[src/rtl/bus_port_endpoint.sv]
// bus_port_endpoint
//   Device-side endpoint for one drvr slot of the bs_gnrtr_n_rbtr bus.
//   The host enqueues packets into a TX FIFO that the bus drains through
//   pndng/pop/D_pop. Bus pushes (push/D_push) land in an RX FIFO that the
//   host drains. Packet layout: {dest[7:0], payload[pckg_sz-9:0]}.
//
//   Optional feature: define BUS_PORT_RX_FILTER_EN to accept only pushes
//   whose dest field equals id or broadcast. Other pushes are dropped.
//
// Parameters
//   pckg_sz    packet width in bits (>= 9)
//   depth      entries per FIFO, power of two, >= 2
//   id         this endpoint's 8-bit address
//   broadcast  broadcast destination address
//
// Ports
//   clk, reset          clock; synchronous active-high reset
//   tx_valid/tx_ready   host -> TX FIFO handshake, with tx_dest and tx_data
//   pndng, D_pop, pop   bus side of the TX FIFO (first-word-fall-through)
//   push, D_push        bus delivers a packet to the RX FIFO
//   rx_valid/rx_ready   RX FIFO -> host handshake, with rx_dest and rx_data
//   tx_cnt, rx_cnt      saturating counts of bus pops and accepted pushes
//   drop_cnt            saturating count of dropped pushes
//   err_underflow       sticky: pop seen while the TX FIFO was empty
module bus_port_endpoint #(
    parameter int unsigned pckg_sz   = 20,
    parameter int unsigned depth     = 8,
    parameter logic [7:0]  id        = 8'd0,
    parameter logic [7:0]  broadcast = 8'hFF
) (
    input  logic               clk,
    input  logic               reset,
    input  logic               tx_valid,
    output logic               tx_ready,
    input  logic [7:0]         tx_dest,
    input  logic [pckg_sz-9:0] tx_data,
    output logic               pndng,
    output logic [pckg_sz-1:0] D_pop,
    input  logic               pop,
    input  logic               push,
    input  logic [pckg_sz-1:0] D_push,
    output logic               rx_valid,
    input  logic               rx_ready,
    output logic [7:0]         rx_dest,
    output logic [pckg_sz-9:0] rx_data,
    output logic [15:0]        tx_cnt,
    output logic [15:0]        rx_cnt,
    output logic [15:0]        drop_cnt,
    output logic               err_underflow
);

    localparam int unsigned AW = $clog2(depth);

`ifdef BUS_PORT_RX_FILTER_EN
    localparam bit FILTER_EN = 1'b1;
`else
    localparam bit FILTER_EN = 1'b0;
`endif

    function automatic logic [15:0] sat_inc(input logic [15:0] v, input logic en);
        return (en && (v != '1)) ? v + 16'd1 : v;
    endfunction

    // ------------------------------------------------------------------
    // TX FIFO
    // ------------------------------------------------------------------
    logic [pckg_sz-1:0] tx_mem [depth];
    logic [AW:0]        tx_wp, tx_rp;
    logic               tx_empty, tx_full, tx_wr, tx_rd, tx_under;

    assign tx_empty = (tx_wp == tx_rp);
    assign tx_full  = (tx_wp[AW] != tx_rp[AW]) && (tx_wp[AW-1:0] == tx_rp[AW-1:0]);

    // Handshake outputs are forced low while reset is held so the bus and
    // host see an idle endpoint from the very first reset cycle.
    assign tx_ready = ~reset & ~tx_full;
    assign pndng    = ~reset & ~tx_empty;
    assign D_pop    = pndng ? tx_mem[tx_rp[AW-1:0]] : '0;

    // tx_ready reflects the pre-pop state, so a write while full is refused
    // even when the bus pops in the same cycle.
    assign tx_wr    = tx_valid & tx_ready;
    assign tx_rd    = pop & pndng;
    assign tx_under = pop & ~pndng;

    always_ff @(posedge clk) begin
        if (tx_wr)
            tx_mem[tx_wp[AW-1:0]] <= {tx_dest, tx_data};
    end

    always_ff @(posedge clk) begin
        if (reset) begin
            tx_wp         <= '0;
            tx_rp         <= '0;
            tx_cnt        <= '0;
            err_underflow <= 1'b0;
        end else begin
            if (tx_wr)
                tx_wp <= tx_wp + 1'b1;
            if (tx_rd)
                tx_rp <= tx_rp + 1'b1;
            tx_cnt <= sat_inc(tx_cnt, tx_rd);
            if (tx_under)
                err_underflow <= 1'b1;
        end
    end

    // ------------------------------------------------------------------
    // RX FIFO
    // ------------------------------------------------------------------
    typedef enum logic [1:0] {
        RX_IDLE,
        RX_ACCEPT,
        RX_DROP
    } rx_event_t;

    rx_event_t          rx_state, rx_next;
    logic [pckg_sz-1:0] rx_mem [depth];
    logic [AW:0]        rx_wp, rx_rp;
    logic               rx_empty, rx_full, rx_rd, rx_space, rx_addr_ok;
    logic               rx_wr, rx_drop;
    logic [7:0]         push_dest;
    logic [pckg_sz-1:0] rx_head;

    assign rx_empty = (rx_wp == rx_rp);
    assign rx_full  = (rx_wp[AW] != rx_rp[AW]) && (rx_wp[AW-1:0] == rx_rp[AW-1:0]);

    assign rx_valid = ~reset & ~rx_empty;
    assign rx_head  = rx_valid ? rx_mem[rx_rp[AW-1:0]] : '0;
    assign rx_dest  = rx_head[pckg_sz-1:pckg_sz-8];
    assign rx_data  = rx_head[pckg_sz-9:0];
    assign rx_rd    = rx_valid & rx_ready;

    // A host read in the same cycle frees the head slot, so a push into a
    // full FIFO still fits.
    assign rx_space   = ~rx_full | rx_rd;
    assign push_dest  = D_push[pckg_sz-1:pckg_sz-8];
    assign rx_addr_ok = !FILTER_EN || (push_dest == id) || (push_dest == broadcast);

    // State register: last event, kept for debug visibility.
    always_ff @(posedge clk) begin
        if (reset)
            rx_state <= RX_IDLE;
        else
            rx_state <= rx_next;
    end

    // Next-state: every push cycle is decided on its own, independent of
    // the previous event.
    always_comb begin
        rx_next = RX_IDLE;
        case (rx_state)
            RX_IDLE, RX_ACCEPT, RX_DROP: begin
                if (push && !reset)
                    rx_next = (rx_space && rx_addr_ok) ? RX_ACCEPT : RX_DROP;
            end
            default: rx_next = RX_IDLE;
        endcase
    end

    // Outputs act on the event being decided this cycle.
    always_comb begin
        rx_wr   = 1'b0;
        rx_drop = 1'b0;
        case (rx_next)
            RX_ACCEPT: rx_wr   = 1'b1;
            RX_DROP:   rx_drop = 1'b1;
            default: begin
                rx_wr   = 1'b0;
                rx_drop = 1'b0;
            end
        endcase
    end

    always_ff @(posedge clk) begin
        if (rx_wr)
            rx_mem[rx_wp[AW-1:0]] <= D_push;
    end

    always_ff @(posedge clk) begin
        if (reset) begin
            rx_wp    <= '0;
            rx_rp    <= '0;
            rx_cnt   <= '0;
            drop_cnt <= '0;
        end else begin
            if (rx_wr)
                rx_wp <= rx_wp + 1'b1;
            if (rx_rd)
                rx_rp <= rx_rp + 1'b1;
            rx_cnt   <= sat_inc(rx_cnt, rx_wr);
            drop_cnt <= sat_inc(drop_cnt, rx_drop);
        end
    end

endmodule

[config.mk]
export PLATFORM = ihp-sg13g2
export DESIGN_NAME = bus_port_endpoint
export DESIGN_NICKNAME = d
export VERILOG_FILES = /design/src/rtl/bus_port_endpoint.sv
export SDC_FILE = /design/constraint.sdc
export NUM_CORES = 1
export LEC_CHECK = 0
export ABC_AREA = 1
export BUFFER_PORTS_ARGS = -buffer_cell sg13g2_buf_1
export CAP_MARGIN = 25
export CELL_PAD_IN_SITES_DETAIL_PLACEMENT = 1
export CELL_PAD_IN_SITES_GLOBAL_PLACEMENT = 1
export CORE_MARGIN = 25
export CORE_UTILIZATION = 48
export DETAILED_ROUTE_END_ITERATION = 10
export GPL_ROUTABILITY_DRIVEN = 0
export HOLD_SLACK_MARGIN = 0.08
export PLACE_DENSITY = 0.89
export SLEW_MARGIN = 20
export SYNTH_ARGS = -nofsm -noshare
export SYNTH_HDL_FRONTEND = slang
export SYNTH_SLANG_ARGS = --single-unit
export TNS_END_PERCENT = 30
[constraint.sdc]
create_clock -name clk -period 2.4 [get_ports clk]
set_clock_uncertainty 0.15 [all_clocks]
set_input_delay 0.24 -clock clk [delete_from_list [all_inputs] [get_ports clk]]
set_output_delay 0.24 -clock clk [all_outputs]
set_load 0.02 [all_outputs]
; Yosys cells after proc, flatten, opt, wreduce, memory -nomap -nowiden
; Memory sizes are Yosys's and may differ from the RTL's. A register that Yosys moved wholly into a read port is not among the register bits.
; Index checks and enable logic that the tools add are counted.
[op_classes]
n_addsub = 7
muxes = 15
n_reduce_logical = 9
n_bitwise = 14
eq_ne = 13
[ops]
columns = operator, count
row1 = 16-bit by 1-bit adder with 16-bit output (second input constant), 3
row2 = 16-bit inequality test (second input constant), 3
row3 = 20-bit 2-to-1 mux, 2
row4 = 4-bit by 1-bit adder with 4-bit output (second input constant), 4
row5 = 3-bit 2-to-1 mux, 4
row6 = 4-bit equality test, 2
row7 = 1-bit bitwise AND, 7
row8 = 3-bit equality test, 2
row9 = 1-bit logical AND, 6
row10 = 1-bit 2-to-1 mux, 6
row11 = 2-bit 2-to-1 mux, 3
row12 = 1-bit NOT, 6
row13 = 2-bit by 1-bit equality test with 1-bit output (second input constant), 2
row14 = 2-bit equality test (second input constant), 2
row15 = 3-bit OR reduction, 1
row16 = 2-bit logical NOT, 1
row17 = 1-bit inequality test, 2
row18 = 1-bit logical NOT, 1
row19 = 1-bit bitwise OR, 1
[totals]
ram_bits = 320
reg_bits = 67
out_inout_bits = 92
memories = 2
[mem_list]
columns = name, words, word_bits, rd, rd_clocked_by_memory_dff, write_ports, line
row1 = rx_mem, 8, 20, 1, 1, 1, 118  ; logic [pckg_sz-1:0] rx_mem [depth];
row2 = tx_mem, 8, 20, 1, 1, 1, 67  ; logic [pckg_sz-1:0] tx_mem [depth];

; Logic depth before layout (Yosys ltp)
; Gate-level depths: netlist of run 1.
[depth]
word_depth = 12
mapped_depth = 19
mapped_depth_nobuf = 15

; Worst setup path after synthesis of run 1
; OpenSTA, ideal clock, no wires.
[synth_path]
path_type = reg-to-reg
start = register tx_cnt[0]
end = register tx_cnt[1]
path_stages_with_launch = 15
required_time_ns = 2.132
setup_ns = 0.118
path_buffers = 3
path_slack_ns = 0.553
t_arrival_ns = 1.579
synth_period_minus_slack_ns = 1.847
path_cell_list = dfrbpq_1 buf_8 nand2_2 nor3_2 nand4_1 buf_4 nor3_2 nand4_1 nor3_2 nand3_1 buf_4 nand2_2 inv_8 nor2_2 nor2_1
[synth_between]
elab_chain_len = 2
elab_cells_between_ends = 3
classes_between = add/sub: 1 / eq/ne: 1 / reduce/logical: 1
[synth_lines]
columns = element, line
row1 = start: declaration, 46  ; output logic [15:0] tx_cnt,
row2 = start signal: assignment, 102  ; tx_cnt <= sat_inc(tx_cnt, tx_rd);
row3 = "parallel branches: the longest is 2 deep, another holds 16-bit by 1-bit adder with 16-bit output", --
; Several ways; the timed one is not identified.
; A chain may end at the register's enable or synchronous reset.

; Worst setup path in the final report of run 1
[layout_path]
start = register tx_cnt[0]
end = register tx_cnt[8]
; Same word-level chain as after synthesis.

==> results by group, run 1 <==
Setup path
  • RR Startpoint: tx_cnt[0]$_SDFFE_PP0P_
  • CP Launch Type: register
  • CP most frequent cell: buf_1
  • Worst Path Arrival: 2.45 ns
  • Worst path cell trace: nand2_2, nor3_2, nand4_1, nor3_2, buf_1, buf_1, buf_1, buf_1, buf_1, buf_1, buf_1, buf_1, buf_1, buf_1, buf_1, buf_1, nand2b_1, nand3_1, nand2_1, nor2_1
  • Crit Path Category: reg2reg
  • CP Data Required Time: 2.49 ns
  • Crit-path max FO: 5
  • Crit. Startpoint: tx_cnt[0]$_SDFFE_PP0P_
  • Crit-path slowest cell: nand4_1
  • Worst Setup End Kind: register
  • Max incr delay on CP: 0.26 ns

Die
  • IO Pins: 138
  • Initial core utilization: 48.4%
  • Core area: 0.0723 sq mm
  • TAP cells: 0
  • Rows: 71
  • Die H: 320 um
  • Die area: 0.102 sq mm
  • Die X: 320 um

Layout
  • Area delta synth->final: 22.1%
  • Layout cell share with drive strength beyond 1: 4.73%
  • N_diodes: 0
  • NumNets Final: 3041
  • Final core utilization: 59.1%
  • Fill count: 4946

Logic synthesis
  • Netlist cell types: 26
  • Top cell type by total area after synthesis: dfrbpq_1
  • Mapped cell area: 0.0350 sq mm
  • Post-synth top flop: dfrbpq_1
  • Post-Synthesis Cells: 2295
  • Mean Syn Cell Area: 15.2 sq um
  • Register area share after synthesis: 55.1%
  • Top-count cell post-synth: dfrbpq_1
  • Synthesis-stage register bit count: 393
  • Syn. warnings: 1
  • Synth area leaders: dfrbpq_1, o21ai_1, nand2_1
  • Commonest cells in the netlist: dfrbpq_1, nand2_1, o21ai_1
  • Share of the synthesized area in the top cell type: 55.1%

Route
  • Vias post-DR: 17200
  • DRT iter0 DRCs: 1026
  • Post-DRT Antenna Nets: 0
  • First-pass iteration count of the detailed router: 5
  • WL/cell: 27.0 um
  • Drt total wl: 81000 um
  • # DRC: 0
  • Via/cell ratio: 5.75

Global route
  • Gr usage total: 10.1%
  • Initial antenna violation count: 0
  • Total grt overflow: 0
  • Global-route wire length before repair: 126000 um
  • Largest net degree at the start of global routing: 9
  • Vias in the first global route: 17800

STA
  • Final Setup Violations: 0
  • Actual slew at the worst max-slew pin: 0.309 ns
  • Pins over their fanout limit: 0
  • Final Hold Viols: 0
  • Final slew viol count: 0
  • Achievable Freq: 0.424 GHz
  • RSZ-0062 raised after global routing: true
  • Relative slew slack: 87.7%
  • Post-layout min period: 2.36 ns
  • Setup TNS: 0 ns
  • Final period utilization: 98.3%

Clock tree
  • Max Root-Sink Buffers: 3
  • CTS tree: done
  • Total CTS buffers: 59
  • Worst skew pair latency: 0.35 ns
  • CTS Sinks: 393
  • H-Tree Level Count: 3
  • Clk root buf: buf_8
  • Reg clk slew, reported paths: 0.03 ns

Worst hold path
  • HP Class: in2reg
  • Hold wc startpoint: D_push[16]

Place
  • Hpwl dp: 58600 um
  • PortBufs: 137

Power
  • LEAKAGE: 1740 nW
  • Max IR drop VDD: 8120 uV
  • Pwr dens: 387 mW/mm^2

Run
  • Max-cap viol count: 0

Run status
  • Status: completed
[critical path: cells and delay by family (launching register included)]
| kind | cells | cell delay [ns] |
|---|---|---|
| flops | 1 | 0.24 |
| simple gates | 8 | 0.98 |
| buf+inv | 12 | 0.88 |
[path summary, 6_finish.rpt]
| kind | slack, ns | cells after the start | to |
|---|---|---|---|
| max | 0.04 | 20 | tx_cnt[8]$_SDFFE_PP0P_ |
| min | 0.12 | 3 | rx_mem[3][16]$_DFFE_PP_ |
| min reg2reg | 0.14 | 2 | tx_mem[5][4]$_DFFE_PP_ |
| max reg2reg | 0.04 | 20 | tx_cnt[8]$_SDFFE_PP0P_ |
[cell type report]
class | count | area [sq um] | area share [%]
clock buffer | 66 | 2800 | 6.56
clock inverter | 1 | 5.44 | 0.0128
inverter | 181 | 1010 | 2.37
multi-input combinational | 1543 | 13200 | 31.0
sequential | 393 | 19300 | 45.1
tie | 393 | 2850 | 6.68
timing repair buffer | 424 | 3520 | 8.25
[metal layers]
layer	vias up	GRT usage (%)	wire length, um
Metal1	8761	-	-
Metal5	-	0	0
Metal4	0	0.273	2830
Metal3	404	14.7	32400
Metal2	8079	26.9	45800
[cells in the final DEF, fill, tap and decap left out, drive strengths merged, types with 32 or more instances in the layout]
cell         netlist  layout
buf              177     458
dfrbpq           393     393
tiehi              1     393
nand2            385     385
o21ai            370     370
a21oi            237     237
nor2             204     204
inv              181     182
nand2b           164     164
nand3            115     115
dlygate4sd3        0      32
[logic make-up after synthesis]
logic type | Yosys count | synth area share [%]
AOI/OAI and AO/OA | 607 | 15.8
xor gates and xnor gates | 28 | 1.16
buffers and inverters | 358 | 7.04
DFF | 393 | 55.1
other | 1 | 0.0208
and+or+nand+nor | 908 | 20.9
[report_power, final]
| group | switching, mW | internal [mW] |
|---|---|---|
| registers | 0.181 | 9.51 |
| clock network | 1.99 | 3.70 |
| logic | 0.694 | 0.432 |
[per-stage QoR]
step                hold slack [ns]  worst slack, ns  instance area (sq um)  cells  power (mW)
floorplan                     0.116            0.553                  37800   2687        10.5
global placement              0.120            0.180                  39200   2881        10.7
detailed placement            0.129            0.149                  39200   2881        10.8
CTS                          0.0858           0.0676                  42500   2980        16.5
global route                 0.0858           -0.137                  42700   3001        17.0
finish                        0.115           0.0405                  42700   3001        16.5
[flip-flops by register name (all words and copies together) (netlist names), named ones only]
| signal | count |
|---|---|
| rx_mem | 160 |
| tx_mem | 160 |
| drop_cnt | 16 |
| rx_cnt | 16 |
| tx_cnt | 16 |
| rx_rp | 4 |
| rx_wp | 4 |
| tx_rp | 4 |
| tx_wp | 4 |
| rx_state | 2 |
| err_underflow | 1 |
[timing repair]
item,CTS,global route
gates resized for setup,0,6
endpoints found under the hold margin,172,0
hold buffers,32,0
setup buffers,0,21
setup endpoints to repair,0,41
(Power assumes the default switching activity.)
==> run 2: changes to the inputs <==
- CORE_ASPECT_RATIO: unset -> 0.6
==> run 2 against run 1 <==
Against the previous run:
- cell area shrank 1.2%
- clock power grew 6.2%
- register-to-register slack gained 0.18 ns
- non-clock buffer count shrank 50
- power grew 2.0%
- worst hold slack gained 0.015 ns
- sequential share of layout area grew 0.54 points
- critical path depth shrank 10
- final cell count shrank 1.7%
- first-iteration DRC count shrank 7.4%
- largest power group unchanged
==> results by group, run 2 (synthesis gave the netlist of run 1 again) <==
Power
  • Max IR drop VDD: 7830 uV (-3.6%)
  • Switch share: 17.3% (about the same)
  • Pwr dens: 399 mW/mm^2 (+3.2%)
  • LEAKAGE: 1690 nW (-3.0%)
  • Sequential power share: 57.6% (-1.1 points)
  • Post-route total power: 16.8 mW (+2.0%)
  • Clk pwr share: 35.9% (+1.4 points)
  • Internal: 13.9 mW (+2.0%)
  • Comb power frac: 6.5% (-0.3 points)
  • Sw Pwr: 2.92 mW (+2.0%)

Layout
  • NumNets Final: 2991 (-1.6%)
  • Final core utilization: 59.5% (+0.40 points)
  • Commonest non-fill, non-tap cells in the layout: dfrbpq_1, tiehi, nand2_1, o21ai_1, buf_1
  • Final cell count without fillers: 2951 (-1.7%)
  • Layout cell share with drive strength beyond 1: 4.24% (-0.50 points)
  • Area delta synth->final: 20.7%
  • N_diodes: 0 (unchanged)

Setup path
  • CP Data Required Time: 2.01 ns (-0.48 ns)
  • Flop-to-flop setup slack: 0.22 ns (+0.18 ns)
  • Crit-path max FO: 8 (+3)
  • Worst Path Arrival: 1.80 ns (-0.65 ns)
  • Crit Path Category: reg2out
  • Worst Setup End Kind: primary output
  • CP Launch Type: register

STA
  • RSZ-0062 raised after global routing: false
  • Achievable Freq: 0.456 GHz (+7.6%)
  • Relative slew slack: 81.8% (-5.9 points)
  • Final Setup Violations: 0 (unchanged)
  • Final period utilization: 91.3% (-7.0 points)
  • Final slew viol count: 0 (unchanged)
  • Final Hold Viols: 0 (unchanged)
  • Post-layout min period: 2.19 ns (-0.167 ns)
  • Actual slew at the worst max-slew pin: 0.457 ns (+0.148 ns)
  • Pins over their fanout limit: 0 (unchanged)
  • Setup TNS: 0 ns (unchanged)

Global route
  • Gr usage total: 10.5% (+0.37 points)
  • Largest net degree at the start of global routing: 9 (unchanged)
  • Total grt overflow: 0 (unchanged)
  • Global-route wire length before repair: 130000 um (+3.2%)
  • Vias in the first global route: 18000 (+1.0%)
  • Initial antenna violation count: 0 (unchanged)

Place
  • Placed cell count: 2878 (-0.10%)
  • Hpwl dp: 63300 um (+8.2%)
  • PortBufs: 137 (unchanged)

Worst hold path
  • HP Class: in2reg

Run status
  • Status: completed

Die
  • Core area: 0.0709 sq mm (-1.8%)
  • Rows: 54 (-24%)
  • Die X: 398 um (+25%)
  • Initial core utilization: 49.3% (+0.91 points)
  • IO Pins: 138 (unchanged)
  • Die H: 259 um (-19%)
  • Die area: 0.103 sq mm (+0.87%)
  • TAP cells: 0 (unchanged)

Clock tree
  • Total CTS buffers: 59 (unchanged)
  • CTS tree: done
  • H-Tree Level Count: 3 (unchanged)
  • CTS Sinks: 393 (unchanged)
  • Max Root-Sink Buffers: 3 (unchanged)
  • Worst skew pair latency: 0.29 ns (-0.06 ns)
  • Clk root buf: buf_16
  • Reg clk slew, reported paths: 0.03 ns (about the same)

Run
  • Max-cap viol count: 0 (unchanged)

Route
  • Drt total wl: 83500 um (+3.1%)
  • First-pass iteration count of the detailed router: 5 (unchanged)
  • Via/cell ratio: 5.72 (-0.47%)
  • # DRC: 0 (unchanged)
  • WL/cell: 28.3 um (+4.8%)
  • Vias post-DR: 16900 (-2.1%)
  • Post-DRT Antenna Nets: 0 (unchanged)
  • DRT iter0 DRCs: 950 (-7.4%)
-- run 2: cell types whose count changed in the layout (fill, tap and decap cells not counted), sizes merged --
cell         change
dlygate4sd3     -29
buf             -21
-- run 2: worst max-delay path: stages (launching register included) --
cell,delay (ns)
dfrbpq_1,0.21
inv_1,0.13
buf_2,0.19
buf_1,0.19
buf_1,0.20
a21oi_1,0.11
o21ai_1,0.08
a21oi_1,0.11
nor2_1,0.13
nor2_1,0.06
buf_1,0.12
-- run 2: final timing paths --
check	start	end	cells past startpoint
min reg2reg	tx_mem[5][0]$_DFFE_PP_	tx_mem[5][0]$_DFFE_PP_	2
min	tx_data[2]	tx_mem[2][2]$_DFFE_PP_	3
max	register	D_pop[1]	10
max reg2reg	tx_cnt[0]$_SDFFE_PP0P_	tx_cnt[6]$_SDFFE_PP0P_	12
-- run 2: power by group through the flow --
stage               clock network (mW)  logic [mW]  registers, mW
global placement                     0        1.01           9.74
CTS                               6.07        1.08           9.70
finish                            6.04        1.10           9.69
detailed placement                   0        1.06           9.76
floorplan                            0       0.762           9.69
global route                      6.31        1.24           9.73
-- run 2: metrics by stage --
stage               hold slack, ns  area, sq um  setup slack, ns
floorplan                    0.116        37800            0.553
global placement             0.120        39100            0.320
detailed placement           0.129        39100            0.122
CTS                         0.0801        42100            0.107
global route                 0.108        42200          0.00829
finish                       0.131        42200            0.208
-- run 2: repair_timing --
action / in CTS / in global routing
endpoints found under the setup margin: 0 / 10
endpoints found under the hold margin: 4 / 0
hold buffers: 3 / 0
setup buffers: 0 / 3
resized for setup: 0 / 2
-- run 2: area by class of cell --
class / count / area (sq um)
sequential: 393 / 19300
tie: 393 / 2850
fill: 4905 / 28800
clock buffer: 66 / 2990
inverter: 181 / 1010
clock inverter: 1 / 5.44
multi-input combinational: 1543 / 13200
timing repair buffer: 374 / 2820
-- run 2: per-layer routing --
| metal | up-vias | share of wire [%] | wire length, um | global-route usage [%] |
|---|---|---|---|---|
| Metal1 | 8648 | - | - | - |
| Metal2 | 7921 | 54 | 45000 | 26.3 |
| Metal3 | 308 | 44 | 36400 | 16.6 |
| Metal4 | 0 | 2.5 | 2110 | 0.224 |
| Metal5 | - | 0 | 0 | 0 |
